$ cat config.mk
export PLATFORM = ihp-sg13g2
export DESIGN_NAME = mem_lsu_flat
export DESIGN_NICKNAME = d
export VERILOG_FILES = /design/src/rtl/mem_lsu_if.sv /design/src/rtl/mem_lsu.sv /design/src/flat_wrapper.sv
export SDC_FILE = /design/constraint.sdc
export NUM_CORES = 1
export LEC_CHECK = 0
export BUFFER_PORTS_ARGS = -buffer_cell sg13g2_buf_4
export CORE_MARGIN = 20
export CORE_UTILIZATION = 30
export CTS_BUF_LIST = sg13g2_buf_4 sg13g2_buf_8
export DETAILED_ROUTE_END_ITERATION = 12
export GPL_TIMING_DRIVEN = 0
export PLACE_DENSITY = 0.64
export SLEW_MARGIN = 15
export SYNTH_ARGS = -nofsm -noshare
export SYNTH_HDL_FRONTEND = slang
export SYNTH_SLANG_ARGS = --single-unit
$ cat constraint.sdc
create_clock -name clk_i -period 6.1 [get_ports clk_i]
set_input_delay 0.305 -clock clk_i [delete_from_list [all_inputs] [get_ports clk_i]]
set_output_delay 0.305 -clock clk_i [all_outputs]
set_load 0.05 [all_outputs]
$ cat src/rtl/mem_lsu_if.sv
// Client/memory bundle for the single-outstanding load/store unit.
// slave is the LSU's view; master is the client-plus-memory side that drives it.
interface mem_lsu_if #(
    parameter int WIDTH      = 32,
    parameter int ADDR_WIDTH = 10
);
    logic                  req_valid;
    logic                  req_ready;
    logic                  req_write;
    logic [ADDR_WIDTH+1:0] req_addr;
    logic [WIDTH-1:0]      req_wdata;
    logic                  rsp_valid;
    logic                  rsp_ready;
    logic [WIDTH-1:0]      rsp_rdata;
    logic                  rsp_err;
    logic                  mem_mode;
    logic [ADDR_WIDTH-1:0] mem_addr;
    logic [WIDTH-1:0]      mem_wdata;
    logic [WIDTH-1:0]      mem_rdata;

    modport slave (
        input  req_valid, req_write, req_addr, req_wdata, rsp_ready, mem_rdata,
        output req_ready, rsp_valid, rsp_rdata, rsp_err, mem_mode, mem_addr, mem_wdata
    );

    modport master (
        output req_valid, req_write, req_addr, req_wdata, rsp_ready, mem_rdata,
        input  req_ready, rsp_valid, rsp_rdata, rsp_err, mem_mode, mem_addr, mem_wdata
    );
endinterface

$ cat src/rtl/mem_lsu.sv
// Load/store unit: one request at a time, checked for alignment and range,
// issued to a fixed-latency word memory, answered with a held response.
module mem_lsu #(
    parameter int WIDTH        = 32,
    parameter int ADDR_WIDTH   = 10,
    parameter int MEMORY_DEPTH = 1024,
    parameter int READ_LATENCY = 1
) (
    input  logic        clk_i,
    input  logic        reset_i,
    mem_lsu_if.slave    bus,
    output logic [15:0] cnt_rd_o,
    output logic [15:0] cnt_wr_o,
    output logic [15:0] cnt_err_o
);
    typedef enum logic [1:0] {IDLE, ISSUE, WAIT, RESP} state_t;

    localparam logic [31:0] BYTE_LIMIT = 32'(MEMORY_DEPTH) * 32'd4;

    state_t                state_q, state_d;
    logic                  write_q, write_d;
    logic                  err_q, err_d;
    logic [ADDR_WIDTH-1:0] addr_q, addr_d;
    logic [WIDTH-1:0]      wdata_q, wdata_d;
    logic [WIDTH-1:0]      rdata_q, rdata_d;
    logic [2:0]            wait_q, wait_d;
    logic [15:0]           cnt_rd_q, cnt_rd_d;
    logic [15:0]           cnt_wr_q, cnt_wr_d;
    logic [15:0]           cnt_err_q, cnt_err_d;
    logic                  req_bad;

    function automatic logic [15:0] sat_inc(input logic [15:0] v);
        return (v == 16'hFFFF) ? v : v + 16'd1;
    endfunction

    assign req_bad = (bus.req_addr[1:0] != 2'b00) || (32'(bus.req_addr) >= BYTE_LIMIT);

    always_comb begin
        state_d   = state_q;
        write_d   = write_q;
        err_d     = err_q;
        addr_d    = addr_q;
        wdata_d   = wdata_q;
        rdata_d   = rdata_q;
        wait_d    = wait_q;
        cnt_rd_d  = cnt_rd_q;
        cnt_wr_d  = cnt_wr_q;
        cnt_err_d = cnt_err_q;
        case (state_q)
            IDLE: begin
                if (bus.req_valid) begin
                    write_d = bus.req_write;
                    if (req_bad) begin
                        // Rejected requests never touch the memory port registers.
                        state_d = RESP;
                        err_d   = 1'b1;
                        rdata_d = '0;
                    end else begin
                        state_d = ISSUE;
                        err_d   = 1'b0;
                        addr_d  = bus.req_addr[ADDR_WIDTH+1:2];
                        wdata_d = bus.req_wdata;
                    end
                end
            end
            ISSUE: begin
                if (write_q) begin
                    state_d = RESP;
                    rdata_d = '0;
                end else begin
                    state_d = WAIT;
                    wait_d  = 3'(READ_LATENCY);
                end
            end
            WAIT: begin
                wait_d = wait_q - 3'd1;
                if (wait_q == 3'd1) begin
                    state_d = RESP;
                    rdata_d = bus.mem_rdata;
                end
            end
            RESP: begin
                if (bus.rsp_ready) begin
                    state_d = IDLE;
                    if (err_q)        cnt_err_d = sat_inc(cnt_err_q);
                    else if (write_q) cnt_wr_d  = sat_inc(cnt_wr_q);
                    else              cnt_rd_d  = sat_inc(cnt_rd_q);
                end
            end
            default: state_d = IDLE;
        endcase
    end

    always_ff @(posedge clk_i or posedge reset_i) begin
        if (reset_i) begin
            state_q   <= IDLE;
            write_q   <= 1'b0;
            err_q     <= 1'b0;
            addr_q    <= '0;
            wdata_q   <= '0;
            rdata_q   <= '0;
            wait_q    <= 3'd0;
            cnt_rd_q  <= 16'd0;
            cnt_wr_q  <= 16'd0;
            cnt_err_q <= 16'd0;
        end else begin
            state_q   <= state_d;
            write_q   <= write_d;
            err_q     <= err_d;
            addr_q    <= addr_d;
            wdata_q   <= wdata_d;
            rdata_q   <= rdata_d;
            wait_q    <= wait_d;
            cnt_rd_q  <= cnt_rd_d;
            cnt_wr_q  <= cnt_wr_d;
            cnt_err_q <= cnt_err_d;
        end
    end

    // Write strobe is decoded from state so an asynchronous reset drops it at once.
    assign bus.req_ready = (state_q == IDLE);
    assign bus.rsp_valid = (state_q == RESP);
    assign bus.rsp_rdata = rdata_q;
    assign bus.rsp_err   = err_q;
    assign bus.mem_mode  = (state_q == ISSUE) && write_q;
    assign bus.mem_addr  = addr_q;
    assign bus.mem_wdata = wdata_q;

    assign cnt_rd_o  = cnt_rd_q;
    assign cnt_wr_o  = cnt_wr_q;
    assign cnt_err_o = cnt_err_q;
endmodule

$ cat src/flat_wrapper.sv
// flat-port wrapper written by rule: the top's interface ports become plain ports
module mem_lsu_flat 
#(
    parameter int WIDTH        = 32,
    parameter int ADDR_WIDTH   = 10,
    parameter int MEMORY_DEPTH = 1024,
    parameter int READ_LATENCY = 1
)
  (clk_i, reset_i, cnt_rd_o, cnt_wr_o, cnt_err_o, bus_req_valid, bus_req_write, bus_req_addr, bus_req_wdata, bus_rsp_ready, bus_mem_rdata, bus_req_ready, bus_rsp_valid, bus_rsp_rdata, bus_rsp_err, bus_mem_mode, bus_mem_addr, bus_mem_wdata);
  mem_lsu_if #(.WIDTH(WIDTH), .ADDR_WIDTH(ADDR_WIDTH)) bus_i ();
  input  logic clk_i;
  input  logic reset_i;
  output logic [15:0] cnt_rd_o;
  output logic [15:0] cnt_wr_o;
  output logic [15:0] cnt_err_o;
  input wire logic [$bits(bus_i.req_valid)-1:0] bus_req_valid;
  input wire logic [$bits(bus_i.req_write)-1:0] bus_req_write;
  input wire logic [$bits(bus_i.req_addr)-1:0] bus_req_addr;
  input wire logic [$bits(bus_i.req_wdata)-1:0] bus_req_wdata;
  input wire logic [$bits(bus_i.rsp_ready)-1:0] bus_rsp_ready;
  input wire logic [$bits(bus_i.mem_rdata)-1:0] bus_mem_rdata;
  output wire logic [$bits(bus_i.req_ready)-1:0] bus_req_ready;
  output wire logic [$bits(bus_i.rsp_valid)-1:0] bus_rsp_valid;
  output wire logic [$bits(bus_i.rsp_rdata)-1:0] bus_rsp_rdata;
  output wire logic [$bits(bus_i.rsp_err)-1:0] bus_rsp_err;
  output wire logic [$bits(bus_i.mem_mode)-1:0] bus_mem_mode;
  output wire logic [$bits(bus_i.mem_addr)-1:0] bus_mem_addr;
  output wire logic [$bits(bus_i.mem_wdata)-1:0] bus_mem_wdata;
  assign bus_i.req_valid = bus_req_valid;
  assign bus_i.req_write = bus_req_write;
  assign bus_i.req_addr = bus_req_addr;
  assign bus_i.req_wdata = bus_req_wdata;
  assign bus_i.rsp_ready = bus_rsp_ready;
  assign bus_i.mem_rdata = bus_mem_rdata;
  assign bus_req_ready = bus_i.req_ready;
  assign bus_rsp_valid = bus_i.rsp_valid;
  assign bus_rsp_rdata = bus_i.rsp_rdata;
  assign bus_rsp_err = bus_i.rsp_err;
  assign bus_mem_mode = bus_i.mem_mode;
  assign bus_mem_addr = bus_i.mem_addr;
  assign bus_mem_wdata = bus_i.mem_wdata;
  mem_lsu #(.WIDTH(WIDTH), .ADDR_WIDTH(ADDR_WIDTH), .MEMORY_DEPTH(MEMORY_DEPTH), .READ_LATENCY(READ_LATENCY)) u_core (.clk_i(clk_i), .reset_i(reset_i), .bus(bus_i), .cnt_rd_o(cnt_rd_o), .cnt_wr_o(cnt_wr_o), .cnt_err_o(cnt_err_o));
endmodule
==> summary.md, run 1 <==
| Metric | Value |
|---|---|
| Run status | `finished with violations` |
| Violated checks | `fanout limit` |
| Register bit total from synthesis | `129` |
| Pin count of the biggest net entering global routing | `17` |
| RSZ-0062 raised after global routing | `no` |
| Max-fanout violation count | `1` |
| Syn. warnings | `1` |
| Final hold violation count | `0` |
| FILL cells | `1,975` |
| Worst slew pin tran | `0.329 ns` |
| Core box area | `0.0334 mm²` |
| # setup viols final | `0` |
| DRC violation total after the first TritonRoute iteration | `133` |
| First-pass GRT wire length | `36,300 µm` |
| Finished Layout Cells | `792` |
| Metal4 Wirelength | `113 µm` |
| Full die area | `0.0505 mm²` |
| Tcrit/Tclk final | `26.4%` |
| Largest family of logic cells by synthesized area | `simple AND/OR/NAND/NOR gates` |
| Post-route DRC | `0` |
| CTS clk-pin slew, worst paths | `0.03 ns` |
| Antenna violations before repair | `0` |
| Yosys cell types | `33` |
| Share of cells above drive strength 1 | `35.4%` |
| Worst path buffer plus inverter count | `5` |
| # Taps | `0` |
| Placed cells | `742` |
| Power per cell area | `251 mW/mm²` |
| Tot GR Track Use | `6.39%` |
| I/O pin total | `207` |
| PortBufs | `206` |
| Final #Nets | `874` |
| Syn_area_per_cell | `20.5 µm²` |
| CTS Sinks | `129` |
| Area Growth Syn to Fin | `43.3%` |
| Tmin final | `1.61 ns` |
| Area leader, netlist | `dfrbpq_1` |
| Mapped Cells | `498` |
| Final core utilization | `43.8%` |
| Critical-path cell list | `buf_8 -> buf_1 -> nor2_1 -> nand2_1 -> or2_1 -> buf_2 -> buf_4 -> buf_1 -> mux2_1` |
| Critical Path Fanout Max | `8` |
| Mux cell area share after synthesis | `8.89%` |
| Number of max-cap violations | `0` |
| Post-DP HPWL | `19,200 µm` |
| Clk_skew | `0.00530 ns` |
| Share of the synthesized area in the top cell type | `61.8%` |
| Root buffer cell | `buf_8` |
| Xor and xnor area share after synthesis | `3.12%` |
| Num CTS Buffers | `49` |
| CTS Hold Bufs | `0` |
| DR vias/cell | `5.53` |
| Die Width | `225 µm` |
| Synth Flop Type | `dfrbpq_1` |
| Fmax | `622 MHz` |
| Endpoint class of the critical path | `flip-flop` |
| Critical setup path kind | `flip-flop to flip-flop` |
| Crit path DAT | `1.78 ns` |
| Hold Crit Class | `input pin to flip-flop` |
| Register area share after synthesis | `61.8%` |
| Metal2 wire length | `11,300 µm` |
| # resized after CTS | `0` |
| CP max-delay cell | `buf_1` |
| Via count | `4,383` |
| Crit path top cell by count | `buf_1` |
| Setup bufs post-CTS | `0` |
| Power, Total | `3.68 mW` |
| Global-route congestion overflow total | `0` |
| Simple-Gate Fraction of Synth Area | `14.3%` |
| Antenna diodes | `0` |
| Post-route antenna net violation count | `0` |
| Router iterations before antenna repair | `4` |
| Row cnt | `48` |
| Slew Viols, Final | `0` |
| Leak Pwr | `1300 nW` |
| GP Congestion | `0.597` |
| WP data required | `6.28 ns` |
| Max-slew headroom | `86.9%` |
| Startpoint Class | `flip-flop` |
| CTS Buffer Depth | `3` |
| Final WL | `24,000 µm` |
| Starting Density | `30.6%` |
| Compound-Gate Fraction of Synth Area | `6.65%` |
| Ranking of synthesized cells by area | `dfrbpq_1, mux2_1, nand2_1, o21ai_1, a21oi_1` |
| H-tree lvl count | `5` |
| Worst-Skew Late Latency | `0.30 ns` |
| Wire length on Metal3 | `12,600 µm` |
| Number of global-route vias before repair | `4,867` |
| Avg WL per Cell | `30.3 µm` |
| Max rail drop VDD | `4110 µV` |
| CP top delay family | `buffers and inverters` |
| Final TNS setup | `0 ns` |
| Synthesized area | `0.0102 mm²` |
| Max stage delay on crit path | `0.22 ns` |
| CTS tree | `built` |
| Die Y | `225 µm` |
| Syn_nets | `579` |
worst paths after layout:
path,from,to,slack (ns),cells after the start
min in group asynchronous,reset_i,u_core.cnt_err_o[10]$_DFFE_PP0P_,0.56,4
max in group asynchronous,reset_i,u_core.cnt_err_o[3]$_DFFE_PP0P_,4.98,6
max,u_core.state_q[0]$_DFFE_PP0P_,u_core.bus.mem_wdata[13]$_DFFE_PP0P_,4.49,9
min,bus_mem_rdata[24],u_core.bus.rsp_rdata[24]$_DFFE_PP0P_,0.17,3
min reg2reg,u_core.cnt_err_o[9]$_DFFE_PP0P_,u_core.cnt_err_o[9]$_DFFE_PP0P_,0.29,1
max reg2reg,u_core.state_q[0]$_DFFE_PP0P_,u_core.bus.mem_wdata[13]$_DFFE_PP0P_,4.49,9
metrics by stage:
step / setup slack [ns] / hold slack (ns) / instance area, µm²
2_1_floorplan: 3.38 / 0.303 / 10200
3_3_place_gp: 2.33 / 0.283 / 13200
3_5_place_dp: 4.48 / 0.286 / 13500
4_1_cts: 4.46 / 0.145 / 14700
5_1_grt: 4.36 / 0.131 / 14700
6_report: 4.49 / 0.167 / 14700
Yosys cell counts (all sizes together) (3+ instances only):
cell	count
o21ai	38
inv	42
nor2b	6
mux2	50
nand2b	3
nand4	15
dfrbpq	129
nand2	49
nor3	9
xnor2	18
nand3	16
and3	9
nor4	8
nor2	17
and4	3
a21o	3
or2	7
a21oi	30
and2	10
buf	25
xor2	4
placed cells by master (no fill, tap or decap), types with 3 or more instances in the layout:
master and instances:
nor4_2 4, inv_1 43, or2_1 7, and4_1 3, and2_1 10, buf_8 51
buf_2 11, buf_4 211, nand4_1 15, nor3_1 9, nand2_1 49, a21oi_1 30
a21o_1 3, and3_1 9, buf_1 44, xnor2_1 18, nor2_1 17, nand3_1 16
nor2b_1 5, dfrbpq_1 129, xor2_1 4, o21ai_1 38, mux2_1 49, nor4_1 4
nand2b_1 3
cell families (layout without fill, tap and decap cells):
| logic type | Yosys count | in the layout |
|---|---|---|
| simple gates | 157 | 157 |
| buf+inv | 67 | 361 |
| xor+xnor | 22 | 22 |
| mux | 50 | 50 |
| compound gates | 73 | 73 |
| flops | 129 | 129 |
power by group:
group / total, mW / switching, mW / internal [mW]
Combinational: 1.16 / 0.703 / 0.461
Sequential: 1.65 / 0.117 / 1.53
Clock: 0.862 / 0.274 / 0.586
Total: 3.68 / 1.09 / 2.58
layout make-up:
type	count	area (µm²)	share of cell area, %
Clock buffer	49	1160	7.89
Buffer	25	308	2.10
Clock inverter	1	5.44	0.0371
Multi-Input combinational cell	302	3370	23.0
Timing Repair Buffer	244	3270	22.3
Inverter	42	229	1.56
Sequential cell	129	6320	43.1
worst min-delay path, stage by stage:
cell and delay [ns]:
buf_4 0.05, nand2_1 0.03, o21ai_1 0.03
state kept, by name, indices dropped and copies added, names as in the netlist:
register              flops
u_core.bus.rsp_err        1
u_core.state_q            2
u_core.write_q            1
u_core.cnt_wr_o          16
u_core.cnt_err_o         16
u_core.bus.mem_addr      10
u_core.cnt_rd_o          16
u_core.bus.mem_wdata     32
u_core.bus.rsp_rdata     32
u_core.wait_q             3
routing by layer:
layer	track usage, %	share of wire, %	vias up
Metal1	-	-	2387
Metal2	13.6	47	1978
Metal4	0	0.47	0
Metal3	12.1	53	18
Metal5	0	0	-
Power figures use the tool's default switching activity.
==> inputs of run 2 (changes only) <==
- ABC_AREA: unset -> 1
- PLACE_DENSITY: 0.64 -> 0.66
- clock period: 6.1 -> 1.35 ns (I/O delays scaled with it)
==> run 2 against run 1 <==
Against the previous run:
- the run ends with fanout limit, setup timing unresolved
- synthesized cell count increased by 13%
- core utilization grew 7.7 points
- sequential share of layout area fell by 6.8 points
- largest cell class unchanged
- clock skew is 0.0019 ns higher
- non-clock buffer count up 157
- routed wire length is 18% higher
- die area increased by 2.4%
- register-to-register slack got worse by 4.7 ns
- worst hold slack worse by 0.024 ns
- final area up 19%
- count of clock-buffer cells in the layout unchanged
- critical path depth grew 5
==> summary.md, run 2 <==
| Metric | Value |
|---|---|
| Violated checks | `fanout limit, setup timing (was fanout limit)` |
| Number of global-route vias before repair | `5,798 (was 4,867)` |
| Antenna diodes | `0 (unchanged)` |
| H-tree lvl count | `5 (unchanged)` |
| Tot GR Track Use | `7.31% (was 6.39%)` |
| Final hold violation count | `0 (unchanged)` |
| Worst path buffer plus inverter count | `4 (was 5)` |
| Slew Viols, Final | `0 (unchanged)` |
| Fmax | `630 MHz (was 622 MHz)` |
| CP top delay family | `simple AND/OR/NAND/NOR gates (was buffers and inverters)` |
| Reg area | `0.00634 mm² (was 0.00632 mm²)` |
| WHS | `0.142 ns (was 0.167 ns)` |
| Router iterations before antenna repair | `4 (unchanged)` |
| Clk_skew | `0.00723 ns (was 0.00530 ns)` |
| Max stage delay on crit path | `0.19 ns (was 0.22 ns)` |
| Most common cell in the netlist | `dfrbpq_1 (unchanged)` |
| Critical setup path kind | `flip-flop to flip-flop (unchanged)` |
| Via count | `5,263 (was 4,383)` |
| Critical-path cell list | `nand2_2 -> nor2b_2 -> nand4_1 -> nor3_2 -> nand4_1 -> nor3_2 -> nand3_1 -> buf_4 -> buf_16 -> nand2_2 -> buf_8 -> buf_16 -> nand2_2 -> nand2_2 (was buf_8 -> buf_1 -> nor2_1 -> nand2_1 -> or2_1 -> buf_2 -> buf_4 -> buf_1 -> mux2_1)` |
| Final WL | `28,300 µm (was 24,000 µm)` |
| Final #Nets | `1,101 (was 874)` |
| Syn_nets | `644 (was 579)` |
| Crit path DAT | `1.77 ns (was 1.78 ns)` |
| PortBufs | `206 (unchanged)` |
| Leading cell type in the layout, fill and taps excluded | `buf_4 (unchanged)` |
| Avg WL per Cell | `27.6 µm (was 30.3 µm)` |
| Critical Path Fanout Max | `8 (unchanged)` |
| Full die area | `0.0517 mm² (was 0.0505 mm²)` |
| Yosys cell types | `27 (was 33)` |
| Max-fanout violation count | `1 (unchanged)` |
| Tcrit/Tclk final | `118% (was 26.4%)` |
| Die Y | `227 µm (was 225 µm)` |
| Area leader, netlist | `dfrbpq_1 (unchanged)` |
| Register area share after synthesis | `60.0% (was 61.8%)` |
| Startpoint Class | `flip-flop (unchanged)` |
| RSZ-0062 raised after global routing | `yes (was no)` |
| Share of cells above drive strength 1 | `36.6% (was 35.4%)` |
| Row cnt | `48 (unchanged)` |
| Placed cells | `810 (was 742)` |
| CTS clk-pin slew, worst paths | `0.02 ns (was 0.03 ns)` |
| Worst-Skew Late Latency | `0.30 ns (about the same)` |
| Core box area | `0.0339 mm² (was 0.0334 mm²)` |
| Post-route antenna net violation count | `0 (unchanged)` |
| Die Width | `227 µm (was 225 µm)` |
| Endpoint class of the critical path | `flip-flop (unchanged)` |
| DRC violation total after the first TritonRoute iteration | `174 (was 133)` |
| Post-DP HPWL | `19,700 µm (was 19,200 µm)` |
| Root buffer cell | `buf_8 (unchanged)` |
| Crit path top cell by count | `nand2_2 (was buf_1)` |
| Most frequent cells in the layout | `buf_4, dfrbpq_1, buf_1 (was buf_4, dfrbpq_1, buf_8)` |
| Starting Density | `31.1% (was 30.6%)` |
| Synth Flop Type | `dfrbpq_1 (unchanged)` |
| FILL cells | `1,824 (was 1,975)` |
| Post-synth top cells | `dfrbpq_1, nand2_1, inv_1 (was dfrbpq_1, mux2_1, nand2_1)` |
| Ranking of synthesized cells by area | `dfrbpq_1, mux2_1, nand2_1, o21ai_1, inv_1 (was dfrbpq_1, mux2_1, nand2_1, o21ai_1, a21oi_1)` |
| Global-route congestion overflow total | `0 (unchanged)` |
| Number of max-cap violations | `0 (unchanged)` |
| First-pass GRT wire length | `42,600 µm (was 36,300 µm)` |
| GP Congestion | `0.565 (was 0.597)` |
| Num CTS Buffers | `49 (unchanged)` |
| Tmin final | `1.59 ns (was 1.61 ns)` |
| Max rail drop VDD | `11,500 µV (was 4110 µV)` |
| CTS Sinks | `129 (unchanged)` |
| Post-route DRC | `0 (unchanged)` |
| I/O pin total | `207 (unchanged)` |
| Syn_area_per_cell | `18.7 µm² (was 20.5 µm²)` |
| Share of the synthesized area in the top cell type | `60.0% (was 61.8%)` |
| Max-slew headroom | `88.3% (was 86.9%)` |
| Hold Crit Class | `input pin to flip-flop (unchanged)` |
| DR vias/cell | `5.14 (was 5.53)` |
| CTS Buffer Depth | `3 (unchanged)` |
| Worst reg2reg setup slack | `-0.24 ns (was 4.49 ns)` |
| Leak Pwr | `1200 nW (was 1300 nW)` |
| Pin count of the biggest net entering global routing | `17 (unchanged)` |
| Area Growth Syn to Fin | `65.7% (was 43.3%)` |
| Register bit total from synthesis | `129 (unchanged)` |
| Antenna violations before repair | `0 (unchanged)` |
| Multi-input logic area | `0.00372 mm² (was 0.00337 mm²)` |
| Worst slew pin tran | `0.294 ns (was 0.329 ns)` |
| Final core utilization | `51.5% (was 43.8%)` |
| CP max-delay cell | `dfrbpq_2 (was buf_1)` |
| Power per cell area | `924 mW/mm² (was 251 mW/mm²)` |
| Syn. warnings | `1 (unchanged)` |
| Synthesized area | `0.0105 mm² (was 0.0102 mm²)` |
| Finished Layout Cells | `1,023 (was 792)` |
| CTS tree | `built (unchanged)` |
| Mapped Cells | `563 (was 498)` |
| # setup viols final | `48 (was 0)` |
| WP data required | `1.53 ns (was 6.28 ns)` |
| Run status | `finished with violations (unchanged)` |
| # Taps | `0 (unchanged)` |
| Fin worst setup slack | `-0.238 ns (was 4.49 ns)` |
[run 2: changes by cell type after synthesis, sizes merged, moves of 9 or more]
| cell | change |
|---|---|
| nor2 | +10 |
| inv | +29 |
| o21ai | +26 |
| a21oi | -20 |
| nand4 | -11 |
| and2 | -9 |
| nand2 | +59 |
[run 2: layout make-up]
cell class / count / area share (%)
Sequential cell: 129 / 36.4
Buffer: 20 / 1.48
Clock inverter: 5 / 0.156
Multi-Input combinational cell: 343 / 21.3
Inverter: 71 / 2.29
Timing Repair Buffer: 406 / 31.8
Clock buffer: 49 / 6.62
[run 2: cell families after synthesis]
family | after synthesis | share of synthesized area, %
and+or+nand+nor | 192 | 15.9
DFF | 129 | 60.0
buffers and inverters | 91 | 5.76
AOI/OAI and AO/OA | 76 | 6.58
muxes | 42 | 7.24
xor gates and xnor gates | 33 | 4.55
[run 2: path summary, 6_finish.rpt]
path	start	to	cells past startpoint
worst max-delay path	u_core.cnt_wr_o[1]$_DFFE_PP0P_	u_core.cnt_wr_o[5]$_DFFE_PP0P_	14
worst min-delay path	bus_req_addr[1]	u_core.state_q[1]$_DFFE_PP0P_	5
worst max register to register	u_core.cnt_wr_o[1]$_DFFE_PP0P_	u_core.cnt_wr_o[5]$_DFFE_PP0P_	14
worst min register to register	u_core.bus.rsp_rdata[2]$_DFFE_PP0P_	u_core.bus.rsp_rdata[2]$_DFFE_PP0P_	2
max in group asynchronous	reset_i	u_core.bus.mem_wdata[28]$_DFFE_PP0P_	8
min in group asynchronous	reset_i	u_core.cnt_rd_o[7]$_DFFE_PP0P_	4
[run 2: timing repair]
action	in CTS	in global routing
setup buffers	105	18
endpoints found under the setup margin	82	112
pin swaps	19	21
hold endpoints to repair	77	0
resized for setup	44	36
hold buffers	77	0
[run 2: per-layer routing]
layer	GRT usage (%)	share of wire (%)	wire [µm]
Metal3	11.5	44	12400
Metal5	0	0	0
Metal4	0.128	1.2	353
Metal2	18.4	55	15500
[run 2: report_power, final]
| part | internal, mW | total (mW) | switching (mW) |
|---|---|---|---|
| Combinational | 2.07 | 5.03 | 2.96 |
| Sequential | 6.68 | 7.09 | 0.415 |
| Clock | 2.66 | 4.00 | 1.33 |
| Total | 11.4 | 16.1 | 4.71 |
[run 2: worst min-delay path: cells and delay by family]
kind,cells,cell delay [ns]
and+or+nand+nor,3,0.18
buffers and inverters,1,0.06
AOI/OAI and AO/OA,1,0.06
[run 2: metrics by stage]
step	instance area (µm²)	setup WS (ns)	total power [mW]	TNS, ns
2_1_floorplan	10600	-0.260	9.77	-9.79
3_3_place_gp	13600	-0.360	11.5	-17.57
3_5_place_dp	13900	-0.755	11.7	-32.52
4_1_cts	17200	-0.218	16.1	-7.45
5_1_grt	17400	-0.366	16.8	-11.83
6_report	17400	-0.238	16.1	-5.36
==> inputs of run 3 (changes only) <==
- CELL_PAD_IN_SITES_DETAIL_PLACEMENT: unset -> 0
- CELL_PAD_IN_SITES_GLOBAL_PLACEMENT: unset -> 2
- PLACE_DENSITY: 0.66 -> 0.89
==> run 3 against run 2 <==
Against the previous run:
- the flow still finishes with violations (fanout limit, setup timing)
- non-clock buffer count increased by 29
- final cell count increased by 2.8%
- critical path depth increased by 5
- die area unchanged
- clock skew increased by 0.0021 ns
- critical endpoint unchanged
- highest routed layer unchanged
==> summary.md, run 3 (synthesis gave the netlist of run 2 again) <==
| Metric | Value |
|---|---|
| Run status | `finished with violations (unchanged)` |
| Violated checks | `fanout limit, setup timing (unchanged)` |
| Die Width | `227 µm (unchanged)` |
| Post-route DRC | `0 (unchanged)` |
| Power, Total | `16.1 mW (about the same)` |
| Final core utilization | `52.0% (was 51.5%)` |
| Root buffer cell | `buf_8 (unchanged)` |
| Final hold violation count | `0 (unchanged)` |
| Via count | `5,334 (was 5,263)` |
| Area Growth Syn to Fin | `67.2% (was 65.7%)` |
| Number of max-cap violations | `0 (unchanged)` |
| Max rail drop VDD | `12,600 µV (was 11,500 µV)` |
| Router iterations before antenna repair | `4 (unchanged)` |
| Switch share | `28.8% (was 29.2%)` |
| Worst R2R Start | `u_core.cnt_wr_o[1]$_DFFE_PP0P_ (unchanged)` |
| Starting Density | `31.1% (unchanged)` |
| Power per cell area | `913 mW/mm² (was 924 mW/mm²)` |
| Fin worst setup slack | `-0.245 ns (was -0.238 ns)` |
| WHS | `0.110 ns (was 0.142 ns)` |
| CTS clk-pin slew, worst paths | `0.03 ns (was 0.02 ns)` |
| First-pass GRT wire length | `42,400 µm (was 42,600 µm)` |
| FILL cells | `1,887 (was 1,824)` |
| H-tree lvl count | `5 (unchanged)` |
| Leading cell type in the layout, fill and taps excluded | `buf_4 (unchanged)` |
| Critical Path Fanout Max | `2 (was 8)` |
| Part of the power in combinational logic | `31.3% (was 31.2%)` |
| Worst slew pin tran | `0.363 ns (was 0.294 ns)` |
| Post-route antenna net violation count | `0 (unchanged)` |
| Startpoint Class | `flip-flop (unchanged)` |
| Worst slack, placed | `-0.782 ns (was -0.755 ns)` |
| Antenna diodes | `0 (unchanged)` |
| Final #Nets | `1,130 (was 1,101)` |
| # setup viols final | `48 (unchanged)` |
| Row cnt | `48 (unchanged)` |
| Global-route congestion overflow total | `0 (unchanged)` |
| Crit. Startpoint | `u_core.cnt_wr_o[1]$_DFFE_PP0P_ (unchanged)` |
| P_int | `11.4 mW (about the same)` |
| Endpoint class of the critical path | `flip-flop (unchanged)` |
| Most frequent cells in the layout | `buf_4, buf_1, dfrbpq_1 (was buf_4, dfrbpq_1, buf_1)` |
| Fmax | `627 MHz (was 630 MHz)` |
| Max-fanout violation count | `1 (unchanged)` |
| Share of cells above drive strength 1 | `35.1% (was 36.6%)` |
| Slew Viols, Final | `0 (unchanged)` |
| CTS Buffer Depth | `3 (unchanged)` |
| CTS Sinks | `129 (unchanged)` |
| Switching power | `4.63 mW (was 4.71 mW)` |
| Metal4 Wirelength | `371 µm (was 353 µm)` |
| Tot GR Track Use | `7.25% (was 7.31%)` |
| DRC violation total after the first TritonRoute iteration | `187 (was 174)` |
| Max-slew headroom | `85.5% (was 88.3%)` |
| WP data required | `1.54 ns (was 1.53 ns)` |
| Metal2 wire length | `16,000 µm (was 15,500 µm)` |
| Antenna violations before repair | `0 (unchanged)` |
| DR vias/cell | `5.07 (was 5.14)` |
| GP Congestion | `0.547 (was 0.565)` |
| Die Y | `227 µm (unchanged)` |
| Tmin final | `1.59 ns (about the same)` |
| Final WL | `27,900 µm (was 28,300 µm)` |
| PortBufs | `206 (unchanged)` |
| # Taps | `0 (unchanged)` |
| I/O pin total | `207 (unchanged)` |
| CTS tree | `built (unchanged)` |
| Num CTS Buffers | `49 (unchanged)` |
| Wire length on Metal3 | `11,500 µm (was 12,400 µm)` |
| Full die area | `0.0517 mm² (unchanged)` |
| Leak Pwr | `1180 nW (was 1200 nW)` |
| Core box area | `0.0339 mm² (unchanged)` |
| Avg WL per Cell | `26.5 µm (was 27.6 µm)` |
| Tcrit/Tclk final | `118% (about the same)` |
| Hold Crit Class | `input pin to async pin (was input pin to flip-flop)` |
| Critical setup path kind | `flip-flop to flip-flop (unchanged)` |
| Post-DP HPWL | `19,600 µm (was 19,700 µm)` |
| RSZ-0062 raised after global routing | `yes (unchanged)` |
| Worst-Skew Late Latency | `0.31 ns (was 0.30 ns)` |
| Clock network power share | `24.5% (was 24.8%)` |
| Pin count of the biggest net entering global routing | `17 (unchanged)` |
| Sequential share of power | `44.1% (was 44.0%)` |
| Crit path DAT | `1.78 ns (was 1.77 ns)` |
| Number of global-route vias before repair | `5,750 (was 5,798)` |
| Clk_skew | `0.00932 ns (was 0.00723 ns)` |
-- run 3: stage by stage --
| step | cells | instance area, µm² | setup TNS, ns |
|---|---|---|---|
| floorplan | 563 | 10600 | -9.79 |
| global placement | 769 | 13600 | -23.64 |
| detailed placement | 810 | 13900 | -35.62 |
| CTS | 1042 | 17400 | -6.35 |
| global route | 1052 | 17600 | -10.42 |
| finish | 1052 | 17600 | -5.16 |
-- run 3: power groups by stage --
stage	clock [mW]	sequential [mW]	combinational [mW]
floorplan	0	8.66	1.11
global placement	0	7.16	4.40
detailed placement	0	7.16	4.50
CTS	4.03	7.09	5.00
global route	4.22	7.18	5.36
finish	3.94	7.09	5.04
-- run 3: final cells by class --
cell class	count	area (µm²)	share of cell area [%]
plain buffers	20	267	1.52
clock buffers	49	1160	6.57
clock inverters	5	27.2	0.155
inverters	71	406	2.31
multi-input cells	343	3690	21.0
flip-flops and latches	129	6340	36.0
repair buffers	435	5710	32.4
-- run 3: final timing paths --
path / to / slack, ns / cells after the start
max: u_core.cnt_wr_o[5]$_DFFE_PP0P_ / -0.24 / 19
max in group asynchronous: u_core.bus.mem_wdata[5]$_DFFE_PP0P_ / 0.44 / 6
min: u_core.write_q$_DFFE_PP0P_ / 0.11 / 3
min in group clk_i: u_core.state_q[1]$_DFFE_PP0P_ / 0.15 / 5
max reg2reg: u_core.cnt_wr_o[5]$_DFFE_PP0P_ / -0.24 / 19
min reg2reg: u_core.bus.rsp_rdata[10]$_DFFE_PP0P_ / 0.29 / 2
-- run 3: routing by layer --
layer	part of all wire, %	GRT usage, %	vias to the layer above
Metal4	1.3	0.0683	0
Metal5	0	0	-
Metal2	57	19.0	2360
Metal1	-	-	2909
Metal3	41	10.8	65
-- run 3: repair_timing --
| item | 4_1_cts | 5_1_grt |
|---|---|---|
| pin swaps | 17 | 21 |
| cloned | 0 | 0 |
| setup endpoints to repair | 106 | 104 |
| resized for setup | 53 | 24 |
| setup buffers | 105 | 39 |
| hold endpoints to repair | 78 | 0 |
| hold buffers | 78 | 0 |
-- run 3: critical path, cell delays in order, from the launching register on --
cell,delay (ns)
dfrbpq_2,0.18
nand2_2,0.07
nor2b_2,0.08
buf_1,0.09
buf_1,0.06
buf_1,0.07
buf_1,0.07
buf_1,0.06
buf_1,0.07
buf_1,0.06
buf_1,0.06
buf_1,0.07
buf_1,0.07
buf_1,0.09
inv_2,0.04
nor2_2,0.08
nand2_2,0.05
xnor2_1,0.07
nand3_1,0.08
nand2_1,0.05
